This design was run with a modified .lib file in place of the original IHP SG13G2 PDK's. Gate delays, capacitances and power were changed (see the excerpt below), so these are not the results of the original IHP SG13G2. The PDK's .lef, .gds and wire RC files are unchanged.

## config.mk

```make
export PLATFORM = ihp-sg13g2
export DESIGN_NAME = counter_updown_mod
export DESIGN_NICKNAME = d
export VERILOG_FILES = /design/src/rtl/counter_updown_mod_pkg.sv /design/src/rtl/counter_updown_mod_edge_detect.sv /design/src/rtl/counter_updown_mod.sv
export SDC_FILE = /design/constraint.sdc
export NUM_CORES = 1
export LEC_CHECK = 0
export BUFFER_PORTS_ARGS = -buffer_cell sg13g2_buf_2
export CAP_MARGIN = 20
export CORE_AREA = 30 30 93 96
export DETAILED_ROUTE_END_ITERATION = 16
export DIE_AREA = 0 0 123 126
export LIB_FILES = /design/modified/sg13g2_stdcell_typ_1p20V_25C.lib
export PLACE_DENSITY = 0.67
export SLEW_MARGIN = 20
export SYNTH_ARGS = -nofsm -noshare
export SYNTH_HDL_FRONTEND = slang
export SYNTH_SLANG_ARGS = --single-unit
```

## constraint.sdc

```tcl
create_clock -name clock -period 4.1 [get_ports clock]
set_input_delay 0.82 -clock clock [delete_from_list [all_inputs] [get_ports clock]]
set_output_delay 0.82 -clock clock [all_outputs]
set_load 0.005 [all_outputs]
```

## src/rtl/counter_updown_mod_pkg.sv

```systemverilog
// Shared types for the up/down modulo counter: per-cycle request decode.
package counter_updown_mod_pkg;

  typedef enum logic [2:0] {
    REQ_NONE,
    REQ_LOAD,
    REQ_HOLD,
    REQ_UP,
    REQ_DOWN
  } req_e;

  function automatic req_e decode_req(input logic load, input logic inc, input logic dec);
    if (load)            return REQ_LOAD;
    else if (inc && dec) return REQ_HOLD;
    else if (inc)        return REQ_UP;
    else if (dec)        return REQ_DOWN;
    else                 return REQ_NONE;
  endfunction

endpackage

```

## src/rtl/counter_updown_mod_edge_detect.sv

```systemverilog
// Rising-edge one-shot: pulse is high for the cycle in which level first goes high.
module edge_detect_rise (
  input  logic clock,
  input  logic reset,
  input  logic level,
  output logic pulse
);

  logic level_prev;

  always_ff @(posedge clock or negedge reset) begin
    if (!reset) level_prev <= 1'b0;
    else        level_prev <= level;
  end

  // Combinational from the live input so the front end adds no latency.
  assign pulse = level & ~level_prev;

endmodule

```

## src/rtl/counter_updown_mod.sv

```systemverilog
// Up/down modulo-N counter with clamped load, wrap/saturate bounds, terminal pulse
// and sticky overflow/underflow flags; optional rising-edge request qualification.
module counter_updown_mod
  import counter_updown_mod_pkg::*;
#(
  parameter int unsigned WIDTH     = 8,
  parameter int unsigned MODULUS   = 256,
  parameter int unsigned EDGE_MODE = 0
) (
  input  logic             clock,
  input  logic             reset,
  input  logic             increment,
  input  logic             decrement,
  input  logic             load,
  input  logic [WIDTH-1:0] load_value,
  input  logic             saturate,
  input  logic             clear_flags,
  output logic [WIDTH-1:0] count,
  output logic             terminal,
  output logic             overflow,
  output logic             underflow
);

  localparam logic [WIDTH-1:0] MAX_COUNT = WIDTH'(MODULUS - 1);

  if (MODULUS < 2 || MODULUS > (2 ** WIDTH)) begin : g_bad_modulus
    $error("counter_updown_mod: MODULUS must satisfy 2 <= MODULUS <= 2**WIDTH");
  end

  logic inc_q;
  logic dec_q;

  if (EDGE_MODE != 0) begin : g_edge
    edge_detect_rise u_inc_edge (
      .clock (clock),
      .reset (reset),
      .level (increment),
      .pulse (inc_q)
    );
    edge_detect_rise u_dec_edge (
      .clock (clock),
      .reset (reset),
      .level (decrement),
      .pulse (dec_q)
    );
  end else begin : g_level
    assign inc_q = increment;
    assign dec_q = decrement;
  end

  req_e             req;
  logic [WIDTH-1:0] count_next;
  logic             terminal_next;
  logic             ovf_set;
  logic             unf_set;
  logic [WIDTH-1:0] load_clamped;

  // Clamp compare is one bit wider so load_value never truncates against MAX_COUNT.
  assign load_clamped = ({1'b0, load_value} > {1'b0, MAX_COUNT}) ? MAX_COUNT : load_value;

  always_comb begin
    req           = decode_req(load, inc_q, dec_q);
    count_next    = count;
    terminal_next = 1'b0;
    ovf_set       = 1'b0;
    unf_set       = 1'b0;
    case (req)
      REQ_LOAD: count_next = load_clamped;
      REQ_UP: begin
        if (count < MAX_COUNT) begin
          count_next = count + 1'b1;
        end else begin
          count_next    = saturate ? MAX_COUNT : '0;
          terminal_next = 1'b1;
          ovf_set       = 1'b1;
        end
      end
      REQ_DOWN: begin
        if (count != '0) begin
          count_next = count - 1'b1;
        end else begin
          count_next    = saturate ? '0 : MAX_COUNT;
          terminal_next = 1'b1;
          unf_set       = 1'b1;
        end
      end
      default: count_next = count;
    endcase
  end

  always_ff @(posedge clock or negedge reset) begin
    if (!reset) begin
      count     <= '0;
      terminal  <= 1'b0;
      overflow  <= 1'b0;
      underflow <= 1'b0;
    end else begin
      count     <= count_next;
      terminal  <= terminal_next;
      overflow  <= ovf_set | (overflow & ~clear_flags);
      underflow <= unf_set | (underflow & ~clear_flags);
    end
  end

endmodule

```

## ihp-sg13g2_excerpts/config.mk

```make
# Some lines of ihp-sg13g2/config.mk
# A value set with ?= is a default, which the design's own settings replace.
export DONT_USE_CELLS += \
sg13g2_lgcp_1 \
sg13g2_sighold \
sg13g2_slgcp_1 \
sg13g2_dfrbp_2
export CORE_MARGIN ?= 17.5
export PLACE_DENSITY ?= 0.65
export MIN_ROUTING_LAYER    ?= Metal2
export MAX_ROUTING_LAYER    ?= Metal5
```

## ihp-sg13g2_excerpts/tech.lef

```lef
# Some lines of ihp-sg13g2/lef/sg13g2_tech.lef
LAYER Metal2
  TYPE ROUTING ;
  DIRECTION VERTICAL ;
  PITCH 0.48 ;
  WIDTH 0.20 ;
END Metal2
LAYER Metal3
  TYPE ROUTING ;
  DIRECTION HORIZONTAL ;
  PITCH 0.42 ;
  WIDTH 0.20 ;
END Metal3
LAYER Metal4
  TYPE ROUTING ;
  DIRECTION VERTICAL ;
  PITCH 0.48 ;
  WIDTH 0.20 ;
END Metal4
LAYER Metal5
  TYPE ROUTING ;
  DIRECTION HORIZONTAL ;
  PITCH 0.42 ;
  WIDTH 0.20 ;
END Metal5
# Some lines of ihp-sg13g2/lef/sg13g2_stdcell.lef
SITE CoreSite
  CLASS CORE ;
  SIZE 0.48 BY 3.78 ;
END CoreSite
```

## ihp-sg13g2_excerpts/setRC.tcl

```tcl
# Some lines of ihp-sg13g2/setRC.tcl
# Resistance in kohm and capacitance in pF, per um of wire. Final timing uses extracted values instead.
set_layer_rc -layer Metal2 -resistance 2.53519E-03 -capacitance 1.69121E-04
set_layer_rc -layer Metal3 -resistance 1.54329E-03 -capacitance 1.82832E-04
set_layer_rc -layer Metal4 -resistance 6.31424E-04 -capacitance 1.66454E-04
set_layer_rc -layer Metal5 -resistance 6.84051E-04 -capacitance 8.57431E-05
set_wire_rc -signal -resistance 2.07259E-03 -capacitance 1.73072E-04
set_wire_rc -clock -resistance 2.48603E-03 -capacitance 1.44812E-04
```

## ihp-sg13g2_excerpts/modified/cells.lib

```liberty
/* modified .lib: these are not the original PDK's values */
/* An excerpt, not the whole library; the values are the modified ones that the flow read. Cells:
   for some kinds of gate, the type with the most instances after synthesis of the first run. Some
   cells of the worst setup path after synthesis of the first run are included. Delay tables are
   given for some arcs of that path, cut to the rows and columns near its slews and loads. Of an
   arc's conditions, only those that set its delay on the path are kept. The other tables are
   samples, cut to their first index points. Everything else is left out. */
/* /design/modified/sg13g2_stdcell_typ_1p20V_25C.lib (modified) */
library (sg13g2_stdcell_typ_1p20V_25C) {
  delay_model : table_lookup;
  capacitive_load_unit (1,pf);
  leakage_power_unit : "1pW";
  time_unit : "1ns";
  voltage_unit : "1V";
  nom_voltage : 1.2;
  power_lut_template (POWER_7x7ds1) {
    variable_1 : input_transition_time;
    variable_2 : total_output_net_capacitance;
  }
  lu_table_template (TIMING_DELAY_7x7ds1) {
    variable_1 : input_net_transition;
    variable_2 : total_output_net_capacitance;
  }
  power_lut_template (passive_POWER_7x1ds1) {
    variable_1 : input_transition_time;
  }
  cell (sg13g2_a21oi_1) {
    area : 9.072;
    cell_leakage_power : 104.174;
    pin (Y) {
      direction : "output";
      function : "!((A1*A2)+B1)";
      timing () {
        related_pin : "A1";
        timing_sense : negative_unate;
        timing_type : combinational;
        cell_fall (TIMING_DELAY_7x7ds1) {
          index_1 ("0.0966, 0.174, 0.3294");
          index_2 ("0.001, 0.0234");
          values ( \
            "0.0583377, 0.149844", \
            "0.0738364, 0.181251", \
            "0.0953062, 0.230989" \
          );
        }
      }
      timing () {
        related_pin : "B1";
        timing_sense : negative_unate;
        timing_type : combinational;
        when : "(A1 * !A2)";
        cell_rise (TIMING_DELAY_7x7ds1) {
          index_1 ("0.0966, 0.174");
          index_2 ("0.001, 0.0234");
          values ( \
            "0.0607531, 0.181151", \
            "0.0748534, 0.209715" \
          );
        }
      }
    }
    pin (A1) {
      direction : "input";
      capacitance : 0.00434004;
    }
    pin (A2) {
      direction : "input";
      capacitance : 0.00439127;
    }
    pin (B1) {
      direction : "input";
      capacitance : 0.00414474;
    }
  }
  cell (sg13g2_and3_1) {
    area : 12.7008;
    cell_leakage_power : 161.328;
    pin (X) {
      direction : "output";
      function : "(A*B*C)";
      timing () {
        related_pin : "A";
        timing_sense : positive_unate;
        timing_type : combinational;
        cell_rise (TIMING_DELAY_7x7ds1) {
          index_1 ("0.0186, 0.0966");
          index_2 ("0.001, 0.0234, 0.039");
          values ( \
            "0.0943954, 0.173783, 0.219945", \
            "0.127785, 0.207709, 0.254172" \
          );
        }
      }
    }
    pin (A) {
      direction : "input";
      capacitance : 0.00327108;
    }
    pin (B) {
      direction : "input";
      capacitance : 0.00324359;
    }
    pin (C) {
      direction : "input";
      capacitance : 0.003254;
    }
  }
  cell (sg13g2_buf_2) {
    area : 9.072;
    cell_leakage_power : 176.099;
    pin (X) {
      direction : "output";
      function : "A";
      timing () {
        related_pin : "A";
        timing_sense : positive_unate;
        timing_type : combinational;
        cell_rise (TIMING_DELAY_7x7ds1) {
          index_1 ("0.0186, 0.0966, 0.174");
          index_2 ("0.001, 0.0468");
          values ( \
            "0.0555076, 0.12494", \
            "0.0925733, 0.163076", \
            "0.116556, 0.188525" \
          );
        }
      }
    }
    pin (A) {
      direction : "input";
      capacitance : 0.0028288;
    }
  }
  cell (sg13g2_dfrbpq_1) {
    area : 48.9888;
    cell_leakage_power : 362.466;
    pin (Q) {
      direction : "output";
      function : "IQ";
      timing () {
        related_pin : "CLK";
        timing_sense : non_unate;
        timing_type : rising_edge;
        cell_rise (TIMING_DELAY_7x7ds1) {
          index_1 ("0.0186, 0.0966");
          index_2 ("0.001, 0.0234, 0.039");
          values ( \
            "0.161001, 0.228203, 0.272818", \
            "0.199699, 0.267493, 0.312228" \
          );
        }
      }
    }
    pin (CLK) {
      direction : "input";
      capacitance : 0.00332362;
      internal_power () {
        rise_power (passive_POWER_7x1ds1) {
          index_1 ("0.0186, 0.0966");
          values ( \
            "0.00905838, 0.00874161" \
          );
        }
      }
    }
    pin (D) {
      direction : "input";
      capacitance : 0.00170354;
    }
    pin (RESET_B) {
      direction : "input";
      capacitance : 0.00610399;
    }
    ff (IQ,IQN) {
      clear : "RESET_B'";
      clocked_on : "CLK";
      next_state : "D";
    }
  }
  cell (sg13g2_inv_1) {
    area : 5.4432;
    cell_leakage_power : 45.3623;
    pin (Y) {
      direction : "output";
      function : "!(A)";
      timing () {
        related_pin : "A";
        timing_sense : negative_unate;
        timing_type : combinational;
        cell_rise (TIMING_DELAY_7x7ds1) {
          index_1 ("0.0186, 0.0966, 0.174");
          index_2 ("0.001, 0.0234");
          values ( \
            "0.0265285, 0.109517", \
            "0.0513851, 0.164319", \
            "0.0638025, 0.207729" \
          );
        }
      }
    }
    pin (A) {
      direction : "input";
      capacitance : 0.00375636;
    }
  }
  cell (sg13g2_mux2_1) {
    area : 18.144;
    cell_leakage_power : 219.242;
    pin (X) {
      direction : "output";
      function : "(!S*A0)+(S*A1)";
      timing () {
        related_pin : "A0";
        timing_sense : positive_unate;
        timing_type : combinational;
        cell_rise (TIMING_DELAY_7x7ds1) {
          index_1 ("0.0186, 0.0966, 0.174");
          index_2 ("0.001, 0.0234, 0.039");
          values ( \
            "0.0777625, 0.147273, 0.190965", \
            "0.112718, 0.182556, 0.226343", \
            "0.136505, 0.207222, 0.25115" \
          );
        }
      }
    }
    pin (A0) {
      direction : "input";
      capacitance : 0.0040596;
    }
    pin (A1) {
      direction : "input";
      capacitance : 0.00421153;
    }
    pin (S) {
      direction : "input";
      capacitance : 0.00737345;
    }
  }
  cell (sg13g2_nand2_1) {
    area : 7.2576;
    cell_leakage_power : 79.6207;
    pin (Y) {
      direction : "output";
      function : "!(A*B)";
      timing () {
        related_pin : "B";
        timing_sense : negative_unate;
        timing_type : combinational;
        cell_fall (TIMING_DELAY_7x7ds1) {
          index_1 ("0.0966, 0.174, 0.3294");
          index_2 ("0.001, 0.0234, 0.039");
          values ( \
            "0.0740211, 0.204674, 0.284615", \
            "0.0917243, 0.243485, 0.327362", \
            "0.114493, 0.307007, 0.401381" \
          );
        }
      }
      internal_power () {
        related_pin : "B";
        rise_power (POWER_7x7ds1) {
          index_1 ("0.0186, 0.0966, 0.174");
          index_2 ("0.001, 0.0234");
          values ( \
            "0.00136189, 0.00146489", \
            "0.00125538, 0.00136985", \
            "0.0013366, 0.0013268" \
          );
        }
      }
    }
    pin (A) {
      direction : "input";
      capacitance : 0.00392486;
    }
    pin (B) {
      direction : "input";
      capacitance : 0.00405024;
    }
  }
  cell (sg13g2_nor2_1) {
    area : 7.2576;
    cell_leakage_power : 76.2896;
    pin (Y) {
      direction : "output";
      function : "!(A+B)";
    }
    pin (A) {
      direction : "input";
      capacitance : 0.00383126;
    }
    pin (B) {
      direction : "input";
      capacitance : 0.00367802;
    }
  }
  cell (sg13g2_nor2b_2) {
    area : 12.7008;
    pin (Y) {
      direction : "output";
      function : "!(A+!B_N)";
      timing () {
        related_pin : "B_N";
        timing_sense : positive_unate;
        timing_type : combinational;
        cell_rise (TIMING_DELAY_7x7ds1) {
          index_1 ("0.0186, 0.0966");
          index_2 ("0.001, 0.0468");
          values ( \
            "0.107624, 0.293155", \
            "0.15972, 0.345414" \
          );
        }
      }
    }
    pin (A) {
      direction : "input";
      capacitance : 0.00714628;
    }
    pin (B_N) {
      direction : "input";
      capacitance : 0.00337739;
    }
  }
  cell (sg13g2_nor3_1) {
    area : 9.072;
    pin (Y) {
      direction : "output";
      function : "!(A+B+C)";
      timing () {
        related_pin : "A";
        timing_sense : negative_unate;
        timing_type : combinational;
        cell_rise (TIMING_DELAY_7x7ds1) {
          index_1 ("0.0186, 0.0966, 0.174");
          index_2 ("0.001, 0.0234");
          values ( \
            "0.10517, 0.377575", \
            "0.140206, 0.415088", \
            "0.161483, 0.444816" \
          );
        }
      }
    }
    pin (A) {
      direction : "input";
      capacitance : 0.00379383;
    }
    pin (B) {
      direction : "input";
      capacitance : 0.00380805;
    }
    pin (C) {
      direction : "input";
      capacitance : 0.00365244;
    }
  }
  cell (sg13g2_o21ai_1) {
    area : 9.072;
    cell_leakage_power : 87.3816;
    pin (Y) {
      direction : "output";
      function : "!((A1+A2)*B1)";
      timing () {
        related_pin : "A1";
        timing_sense : negative_unate;
        timing_type : combinational;
        cell_rise (TIMING_DELAY_7x7ds1) {
          index_1 ("0.0186, 0.0966");
          index_2 ("0.001, 0.0234, 0.039");
          values ( \
            "0.082215, 0.275061, 0.40711", \
            "0.117278, 0.314919, 0.447317" \
          );
        }
      }
      internal_power () {
        related_pin : "B1";
        rise_power (POWER_7x7ds1) {
          index_1 ("0.0186, 0.0966");
          index_2 ("0.001, 0.0234, 0.039");
          values ( \
            "0.00157079, 0.00204713, 0.00204006", \
            "0.00142854, 0.00182821, 0.00186435" \
          );
        }
      }
    }
    pin (A1) {
      direction : "input";
      capacitance : 0.00404586;
    }
    pin (A2) {
      direction : "input";
      capacitance : 0.00400872;
    }
    pin (B1) {
      direction : "input";
      capacitance : 0.00385156;
    }
  }
  cell (sg13g2_or2_1) {
    area : 9.072;
    cell_leakage_power : 108.001;
    pin (X) {
      direction : "output";
      function : "(A+B)";
      timing () {
        related_pin : "A";
        timing_sense : positive_unate;
        timing_type : combinational;
        cell_rise (TIMING_DELAY_7x7ds1) {
          index_1 ("0.0186, 0.0966, 0.174");
          index_2 ("0.001, 0.0234");
          values ( \
            "0.0434024, 0.0942026", \
            "0.0720184, 0.123222", \
            "0.0904727, 0.142345" \
          );
        }
      }
    }
    pin (A) {
      direction : "input";
      capacitance : 0.003555;
    }
    pin (B) {
      direction : "input";
      capacitance : 0.00330785;
    }
  }
  cell (sg13g2_xnor2_1) {
    area : 14.5152;
    cell_leakage_power : 171.395;
    pin (Y) {
      direction : "output";
      function : "!(A^B)";
      timing () {
        related_pin : "A";
        timing_sense : non_unate;
        timing_type : combinational;
        cell_rise (TIMING_DELAY_7x7ds1) {
          index_1 ("0.0186, 0.0966");
          index_2 ("0.001, 0.0234, 0.039");
          values ( \
            "0.0663632, 0.227426, 0.337143", \
            "0.0999641, 0.266671, 0.376832" \
          );
        }
      }
    }
    pin (A) {
      direction : "input";
      capacitance : 0.00612775;
    }
    pin (B) {
      direction : "input";
      capacitance : 0.00554626;
    }
  }
}
```

The following results are with the modified .lib, not the original.
### Use of the excerpt's cells after synthesis of the first run

Cells by type:

| cell type | number | area (um2) |
|---|---|---|
| o21ai_1 | 14 | 127.0 |
| dfrbpq_1 | 11 | 538.9 |
| nand2_1 | 11 | 79.8 |
| a21oi_1 | 8 | 72.6 |
| inv_1 | 7 | 38.1 |
| nor2_1 | 6 | 43.5 |
| and3_1 | 5 | 63.5 |
| nor3_1 | 5 | 45.4 |
| buf_2 | 4 | 36.3 |
| mux2_1 | 2 | 36.3 |
| or2_1 | 2 | 18.1 |
| xnor2_1 | 1 | 14.5 |
| nor2b_2 | 1 | 12.7 |
| other types (17) | 45 | 598.6 |
| all cells | 122 | 1725.4 |

### Worst setup path after synthesis of the first run, arc by arc

OpenSTA, ideal clock, no wires.

| start of the path | value |
|---|---|
| path type | input to register |
| input arrival | 0.8200 ns |

Arcs:

| cell type | pins | edge in and out | slew at the input (ns) | output load (pF) | arc delay (ns) | arrival at the output (ns) |
|---|---|---|---|---|---|---|
| nor2b_2 | B_N->Y | rise->rise | 0.0000 | 0.0156 | 0.1543 | 0.9743 |
| nand2_1 | B->Y | rise->fall | 0.1121 | 0.0159 | 0.1674 | 1.1416 |
| a21oi_1 | B1->Y | fall->rise | 0.1366 | 0.0165 | 0.1564 | 1.2980 |
| a21oi_1 | A1->Y | rise->fall | 0.1468 | 0.0038 | 0.0813 | 1.3793 |
| nor3_1 | A->Y | fall->rise | 0.0551 | 0.0017 | 0.1300 | 1.5094 |

| at the end point | value |
|---|---|
| arrival time | 1.5094 ns |
| data required time | 3.9531 ns |
| setup slack | 2.4438 ns |

The following results are with the modified .lib, not the original.
==> metrics.yaml, run 1 <==
r2r-start: "count[0]$_DFFE_PN0P_"
relSlewSlack_pct: 84.48
min_from: "overflow$_DFF_PN0_"
coreArea_mm2: 0.004010
synth_area_mm2: 0.001725
hold_class: "reg -> reg"
vias: 1013
drv_fanout: 0
timing.final.crit_share_pct: 46.28
drive_gt1_share_pct: 22.67
post_cts_resized: 0
powerDensity_mw_per_mm2: 135.8
cp_num_buf_inv: 3
maxSlewViolCount: 0
cp.arrival_ns: 1.92
metal2Wirelength_um: 1999
slowest_delay_ns: 0.21
avgRoutedWirePerCell_um: 26.16
insertedDiodeCount: 0
worst_pin_slew_ns: 0.3891
max_cap_viol_count: 0
peakVddDrop_uv: 558.2
yosys_warnings: 1
nWellTaps: 0
fin_crit_ns: 1.897
dp_hpwl_um: 3213
syn_avg_cell_area_um2: 14.14
nets: 166
synth_seq_cells: 11
cp-start-kind: "input port"
yosysTopAreaCellShare_pct: 31.23
hold_viol: 0
clockRootBuffer: "buf_2"
crit_family: "buffers and inverters"
clock_skew_ns: 0.002404
postCtsHoldBufs: 0
die_h_um: 126
htreeDepth: 1
drtIter0Drc: 133
area_growth_pct: 8.833
finalSetupTns_ns: 0
fmax_mhz: 527.0
fp.dieW_um: 123
setup_viol: 0
endpoint_kind: "register"
rsz0062_at_grt: "false"
cts_tree: "built"
holdPathStages: 2
crit_chain: "buf_2, buf_1, inv_1, nand2_1, a21oi_1, a21oi_1, nor3_1"
grt_overflow: 0
cts.reportedPaths.clkPinSlew_ns: 0.07
status: "completed"
gp_congestion: 0.5027
startpoint: "load"
path_depth: 7
drtPass1Iterations: 4
synth_top_area_cell: "dfrbpq_1"
grt_pass1_wl_um: 6062
ys_top_cells_by_area: "dfrbpq_1, o21ai_1, buf_16"
rows: 17
crit_fanout: 8
track_usage_pct: 3.376
drt_wl_total_um: 3924
insertion_delay_ns: 0.17
ant_nets: 0
cp.required_ns: 4.13
worst_path_most_repeated_cell: "a21oi_1"
slowest_stage: "nand2_1"
io_pins: 26
netlist-cell-type-count: 30
r2r_cells: 6
via_per_inst: 6.753
dr_wl_metal4_um: 139
grt_max_degree: 9
drc: 0
io_buffer_count: 25
start_util_pct: 43.03
syn_nets: 137
die-area_mm2: 0.01550
cts_sinks: 11
dr_wl_metal3_um: 1786
leakagePower_uw: 0.1218
critical_path_class: "in -> reg"
cts_buffers: 3
holdWs_ns: 0.3466
cts.path.max_buffers: 2
synthCells: 122
post-cts-setup-buffers: 0
seq_area_frac_synth_pct: 31.23
antenna_found_initial: 0
fillers: 268
grt_pass1_vias: 976
[Yosys cell counts, drive strengths merged]
library cell and instances:
a21o 2, a21oi 8, a221oi 6, a22oi 3, and2 3, and3 5
and4 1, buf 11, dfrbpq 11, inv 7, mux2 2, nand2 11
nand2b 3, nand3 9, nand3b 1, nand4 4, nor2 6, nor2b 1
nor3 6, nor4 3, o21ai 14, or2 2, or4 1, xnor2 1
xor2 1
[placed cells by master, fill, tap and decap left out, types with 3 or more instances in the layout]
cell       n
buf_2     28
o21ai_1   14
nand2_1   11
dfrbpq_1  11
buf_1     10
nand3_1    9
inv_1      8
a21oi_1    8
nor2_1     6
a221oi_1   6
and3_1     5
nor3_1     5
nand4_1    4
and2_1     3
nand2b_1   3
a22oi_1    3
[logic make-up (layout without fill, tap and decap cells)]
group	after synthesis	after routing	synth area share (%)
and+or+nand+nor	56	56	32.39
AOI/OAI and AO/OA	33	33	19.97
buffers and inverters	18	46	12.62
DFF	11	11	31.23
xor gates and xnor gates	2	2	1.683
muxes	2	2	2.103
[routing by layer]
| metal | global-route usage (%) | vias up | share of wire (%) |
|---|---|---|---|
| Metal5 | 0 | - | 0 |
| Metal4 | 0 | 0 | 3.5 |
| Metal3 | 5.313 | 28 | 46 |
| Metal2 | 8.605 | 482 | 51 |
| Metal1 | - | 503 | - |
[sequential cells by signal (all words and copies together), names as in the netlist]
| signal | count |
|---|---|
| underflow | 1 |
| terminal | 1 |
| overflow | 1 |
| count | 8 |
[through the flow]
stage	std cells	power, µW	util, %	cell area, µm²	worst slack, ns
after global placement	146	219.5	46.02	1845	2.089
after CTS	150	255.2	46.83	1878	2.220
after detailed placement	146	220.9	46.02	1845	2.043
final	150	255.0	46.83	1878	2.203
after global routing	150	269.7	46.83	1878	2.087
after floorplan	122	206.1	-	1725	2.444
[layout make-up]
cell class / instances / area, µm² / area share [%]
clock inverter: 1 / 5.443 / 0.2899
clock buffer: 3 / 27.22 / 1.449
sequential: 11 / 538.9 / 28.70
multi-input combinational: 93 / 968.9 / 51.59
timing repair buffer: 35 / 299.4 / 15.94
inverter: 7 / 38.10 / 2.029
[worst min-delay path, delay by kind of cell (launching register included)]
kind                   cells  cell delay [ns]
AOI/OAI and AO/OA          1             0.06
buffers and inverters      1             0.05
DFF                        1             0.20
[worst paths after layout]
| path | endpoint | slack (ns) |
|---|---|---|
| worst max register to register | count[0]$_DFFE_PN0P_ | 2.54 |
| min in group asynchronous | terminal$_DFF_PN0_ | 0.87 |
| worst min-delay path | overflow$_DFF_PN0_ | 0.35 |
| worst min register to register | overflow$_DFF_PN0_ | 0.35 |
| worst max-delay path | count[4]$_DFFE_PN0P_ | 2.20 |
| max in group asynchronous | count[6]$_DFFE_PN0P_ | 2.94 |
[where the power goes]
group          switching [µW]  internal, µW  total [µW]
logic                    54.4          25.6        80.0
clock network            25.4          10.8        36.3
registers                9.06           130         139
(Power assumes the default switching activity.)
==> run 2: changes to the inputs <==
PLACE_DENSITY = 0.7   (was 0.67)
clock period = 1.6 ns   (was 4.1 ns; I/O delays follow)
The following results are with the modified .lib, not the original.
==> metrics.yaml, run 2 (synthesized netlist as in run 1, its figures left out) <==
clock_skew_ns: 0.002972
rows: 17
peakVddDrop_uv: 715.9
vias: 985
dr_wl_metal3_um: 1702
worst_pin_slew_ns: 0.3800
htreeDepth: 1
reg2reg_to: "count[5]$_DFFE_PN0P_"
grt_pass1_wl_um: 6127
cts.path.max_buffers: 2
r2r_slack_ns: 0.16
coreArea_mm2: 0.004010
maxSlewViolCount: 0
fmax_mhz: 695.8
drt_wl_total_um: 3906
insertion_delay_ns: 0.17
drtPass1Iterations: 4
max_cap_viol_count: 0
fp.dieW_um: 123
post-cts-setup-buffers: 0
drc: 0
cts_tree: "built"
largest_reg_flops: 8
relSlewSlack_pct: 84.84
drv_fanout: 0
status: "completed"
drtIter0Drc: 54
holdPathStages: 2
placed_area_mm2: 0.001867
slowest_stage: "nor4_2"
clockRootBuffer: "buf_2"
dp_hpwl_um: 3224
slowest_delay_ns: 0.39
cts_sinks: 11
die-area_mm2: 0.01550
regMostFlops: "count"
crit_fanout: 5
start_util_pct: 43.03
grt_max_degree: 9
nets: 169
crit_chain: "nor4_2, nand2_1, o21ai_1, a22oi_1, a221oi_1"
startpoint: "count[1]$_DFFE_PN0P_"
area_growth_pct: 10.09
setup_viol: 0
hold_viol: 0
cp-start-kind: "register"
hold_class: "in -> reg"
cp.arrival_ns: 1.45
grt_pass1_vias: 976
antenna_found_initial: 0
rsz0062_at_grt: "false"
mostFrequentLayoutCells: "buf_2, o21ai_1, buf_1"
mostFrequentLayoutCell: "buf_2"
cp.required_ns: 1.62
dr_wl_metal4_um: 77
postCtsHoldBufs: 0
endpoint_kind: "register"
ant_nets: 0
gp_congestion: 0.4992
metal2Wirelength_um: 2125
r2r_cells: 5
grt_overflow: 0
nWellTaps: 0
critical_path_class: "reg -> reg"
finalSetupTns_ns: 0
fin_crit_ns: 1.437
insertedDiodeCount: 0
fillers: 268
io_pins: 26
min_to: "overflow$_DFF_PN0_"
r2r-start: "count[1]$_DFFE_PN0P_"
via_per_inst: 6.438
avgRoutedWirePerCell_um: 25.53
io_buffer_count: 25
timing.final.crit_share_pct: 89.82
leakagePower_uw: 0.1211
powerDensity_mw_per_mm2: 344.2
die_h_um: 126
min_from: "clear_flags"
cts.reportedPaths.clkPinSlew_ns: 0.07
cts_buffers: 3
track_usage_pct: 3.434
design_area_mm2: 0.001900
drive_gt1_share_pct: 22.22
post_cts_resized: 0
run 2: how the worst max path moves through the flow:
stage | endpoint
final | count[5]$_DFFE_PN0P_
after global routing | count[5]$_DFFE_PN0P_
after CTS | count[5]$_DFFE_PN0P_
after global placement | count[4]$_DFFE_PN0P_
after detailed placement | count[4]$_DFFE_PN0P_
after floorplan | count[7]$_DFFE_PN0P_
run 2: routing by layer:
layer,track usage [%],part of all wire (%),up-vias
Metal5,0,0,-
Metal3,5.380,44,24
Metal4,0,2.0,0
Metal2,8.784,54,450
Metal1,-,-,511
run 2: power breakdown:
group | internal [µW] | switching, µW
combinational | 67.1 | 131
sequential | 333 | 33.6
clock | 27.6 | 62.4
run 2: layout make-up:
class	count	area, µm²	area share [%]
Multi-Input combinational cell	93	968.9	51.00
Sequential cell	11	538.9	28.37
Clock inverter	1	5.443	0.2865
Inverter	7	38.10	2.006
Timing Repair Buffer	38	321.1	16.91
Clock buffer	3	27.22	1.433
run 2: through the flow:
step / setup slack, ns / total power, µW / utilization, % / hold slack [ns] / std cells
CTS: 0.2016 / 655.7 / 47.38 / 0.3066 / 153
global route: 0.07162 / 689.1 / 47.38 / 0.3037 / 153
detailed placement: 0.2340 / 568.6 / 46.56 / 0.3250 / 149
global placement: 0.2323 / 564.7 / 46.56 / 0.3193 / 149
finish: 0.1629 / 653.9 / 47.38 / 0.3116 / 153
floorplan: 0.2839 / 528.2 / - / 0.3122 / 122
run 2: critical path, delay by kind of cell (launching register included):
family             cells  cell delay (ns)
AOI/OAI and AO/OA      3             0.49
DFF                    1             0.25
and+or+nand+nor        2             0.54
==> run 3: changes to the inputs <==
ABC_AREA = 1   (was unset)
PLACE_DENSITY = 0.67   (was 0.7)
The following results are with the modified .lib, not the original.
==> metrics.yaml, run 3 <==
io_buffer_count: 25
synth_common_cells: "inv_1, a21oi_1, nand2_1"
post-cts-setup-buffers: 0
ant_nets: 0
crit_fanout: 7
mostFrequentLayoutCell: "inv_1"
cts.reportedPaths.clkPinSlew_ns: 0.08
placed_area_mm2: 0.001798
post-route-util_pct: 45.66
leakagePower_uw: 0.1235
design_area_mm2: 0.001831
postCtsHoldBufs: 0
clockRootBuffer: "buf_2"
total_power_uw: 604.7
cp.required_ns: 1.66
maxSlewViolCount: 0
endpoint_kind: "register"
synth_top_area_cell: "dfrbpq_1"
grt_overflow: 0
nets: 172
slowest_stage: "dfrbpq_1"
dp_hpwl_um: 2868
cts_sinks: 11
insertion_delay_ns: 0.17
ys_top_cells_by_area: "dfrbpq_1, a21oi_1, inv_1"
dp.cells: 152
drt_wl_total_um: 3434
track_usage_pct: 3.041
fmax_mhz: 751.7
cts.path.max_buffers: 2
via_per_inst: 5.333
max_cap_viol_count: 0
synth_area_mm2: 0.001611
startpoint: "count[0]$_DFFE_PN0P_"
yosys_warnings: 1
fp.dieW_um: 123
cts_tree: "built"
drtIter0Drc: 80
drc: 0
mostFrequentLayoutCells: "inv_1, buf_2, a21oi_1"
rsz0062_at_grt: "false"
status: "completed"
die-area_mm2: 0.01550
relSlewSlack_pct: 88.05
min_from: "clear_flags"
hold_class: "in -> reg"
fin_cells: 156
timing.final.crit_share_pct: 83.15
netlist-cell-type-count: 23
rows: 17
avgRoutedWirePerCell_um: 22.01
yosysTopAreaCellShare_pct: 33.45
critical_path_class: "reg -> reg"
gp_congestion: 0.5100
drv_fanout: 0
yosysMostFrequentCell: "inv_1"
fin_crit_ns: 1.330
r2r-start: "count[0]$_DFFE_PN0P_"
syn_nets: 140
area_growth_pct: 13.63
cp-start-kind: "register"
slowest_delay_ns: 0.27
drive_gt1_share_pct: 21.15
regMostFlops: "count"
grt_pass1_wl_um: 5241
die_h_um: 126
start_util_pct: 40.18
io_pins: 26
htreeDepth: 1
coreArea_mm2: 0.004010
syn_avg_cell_area_um2: 12.89
antenna_found_initial: 0
insertedDiodeCount: 0
clock_skew_ns: 0.006664
post_cts_resized: 0
grt_max_degree: 9
largest_reg_flops: 8
seq_area_frac_synth_pct: 33.45
synth_seq_cells: 11
finalSetupTns_ns: 0
powerDensity_mw_per_mm2: 330.3
setup_viol: 0
peakVddDrop_uv: 2992
vias: 832
cp.arrival_ns: 1.39
worst_pin_slew_ns: 0.2996
hold_viol: 0
drtPass1Iterations: 4
synthFlopType: "dfrbpq_1"
grt_pass1_vias: 847
nWellTaps: 0
fillers: 267
synthCells: 125
cts_buffers: 3
crit_chain: "or3_1, or3_1, or3_1, inv_1, a21oi_1, a21oi_1, a21oi_1"
## run 3: metrics by stage
stage	hold WS, ns	setup WS, ns
after floorplan	0.3169	0.2744
after global placement	0.3225	0.2868
after detailed placement	0.3239	0.2522
after CTS	0.3087	0.2629
after global routing	0.3001	0.1677
final	0.3169	0.2697
## run 3: final timing paths
| check | end | slack [ns] | depth (start not counted) |
|---|---|---|---|
| worst min register to register | overflow$_DFF_PN0_ | 0.34 | 2 |
| worst min-delay path | overflow$_DFF_PN0_ | 0.32 | 2 |
| worst max register to register | count[3]$_DFFE_PN0P_ | 0.27 | 7 |
| worst max-delay path | count[3]$_DFFE_PN0P_ | 0.27 | 7 |
| max in group asynchronous | count[7]$_DFFE_PN0P_ | 0.93 | 2 |
| min in group asynchronous | count[3]$_DFFE_PN0P_ | 0.36 | 1 |
## run 3: worst max-delay path: cells and delay by family, from the launching register on
| kind | cells | cell delay [ns] |
|---|---|---|
| flip-flops | 1 | 0.27 |
| buffers and inverters | 1 | 0.11 |
| AO/OA/AOI/OAI | 3 | 0.40 |
| AND/OR/NAND/NOR | 3 | 0.44 |
## run 3: metal layers
| layer | track usage (%) | vias up | wire length [µm] |
|---|---|---|---|
| Metal5 | 0 | - | 0 |
| Metal4 | 0 | 0 | 23 |
| Metal3 | 4.953 | 6 | 1567 |
| Metal2 | 7.529 | 353 | 1844 |
| Metal1 | - | 473 | - |
## run 3: where the power goes
part | switching [µW] | total [µW] | internal [µW]
sequential | 28.0 | 356 | 328
clock | 64.1 | 91.8 | 27.7
combinational | 101 | 157 | 55.8
total | 193 | 605 | 411
## run 3: final cells by class
class	instances	area (µm²)	share of cell area, %
Clock buffer	3	27.22	1.487
Timing Repair Buffer	30	263.1	14.37
Sequential cell	11	538.9	29.44
Clock inverter	1	5.443	0.2973
Inverter	30	168.7	9.217
Multi-Input combinational cell	81	827.4	45.19
## run 3: logic make-up (layout without fill, tap and decap cells)
kind of cell | after synthesis | in the layout | share of synthesized area [%]
xor gates and xnor gates | 7 | 7 | 6.306
buffers and inverters | 33 | 64 | 15.20
DFF | 11 | 11 | 33.45
and+or+nand+nor | 36 | 36 | 21.85
AOI/OAI and AO/OA | 38 | 38 | 23.20
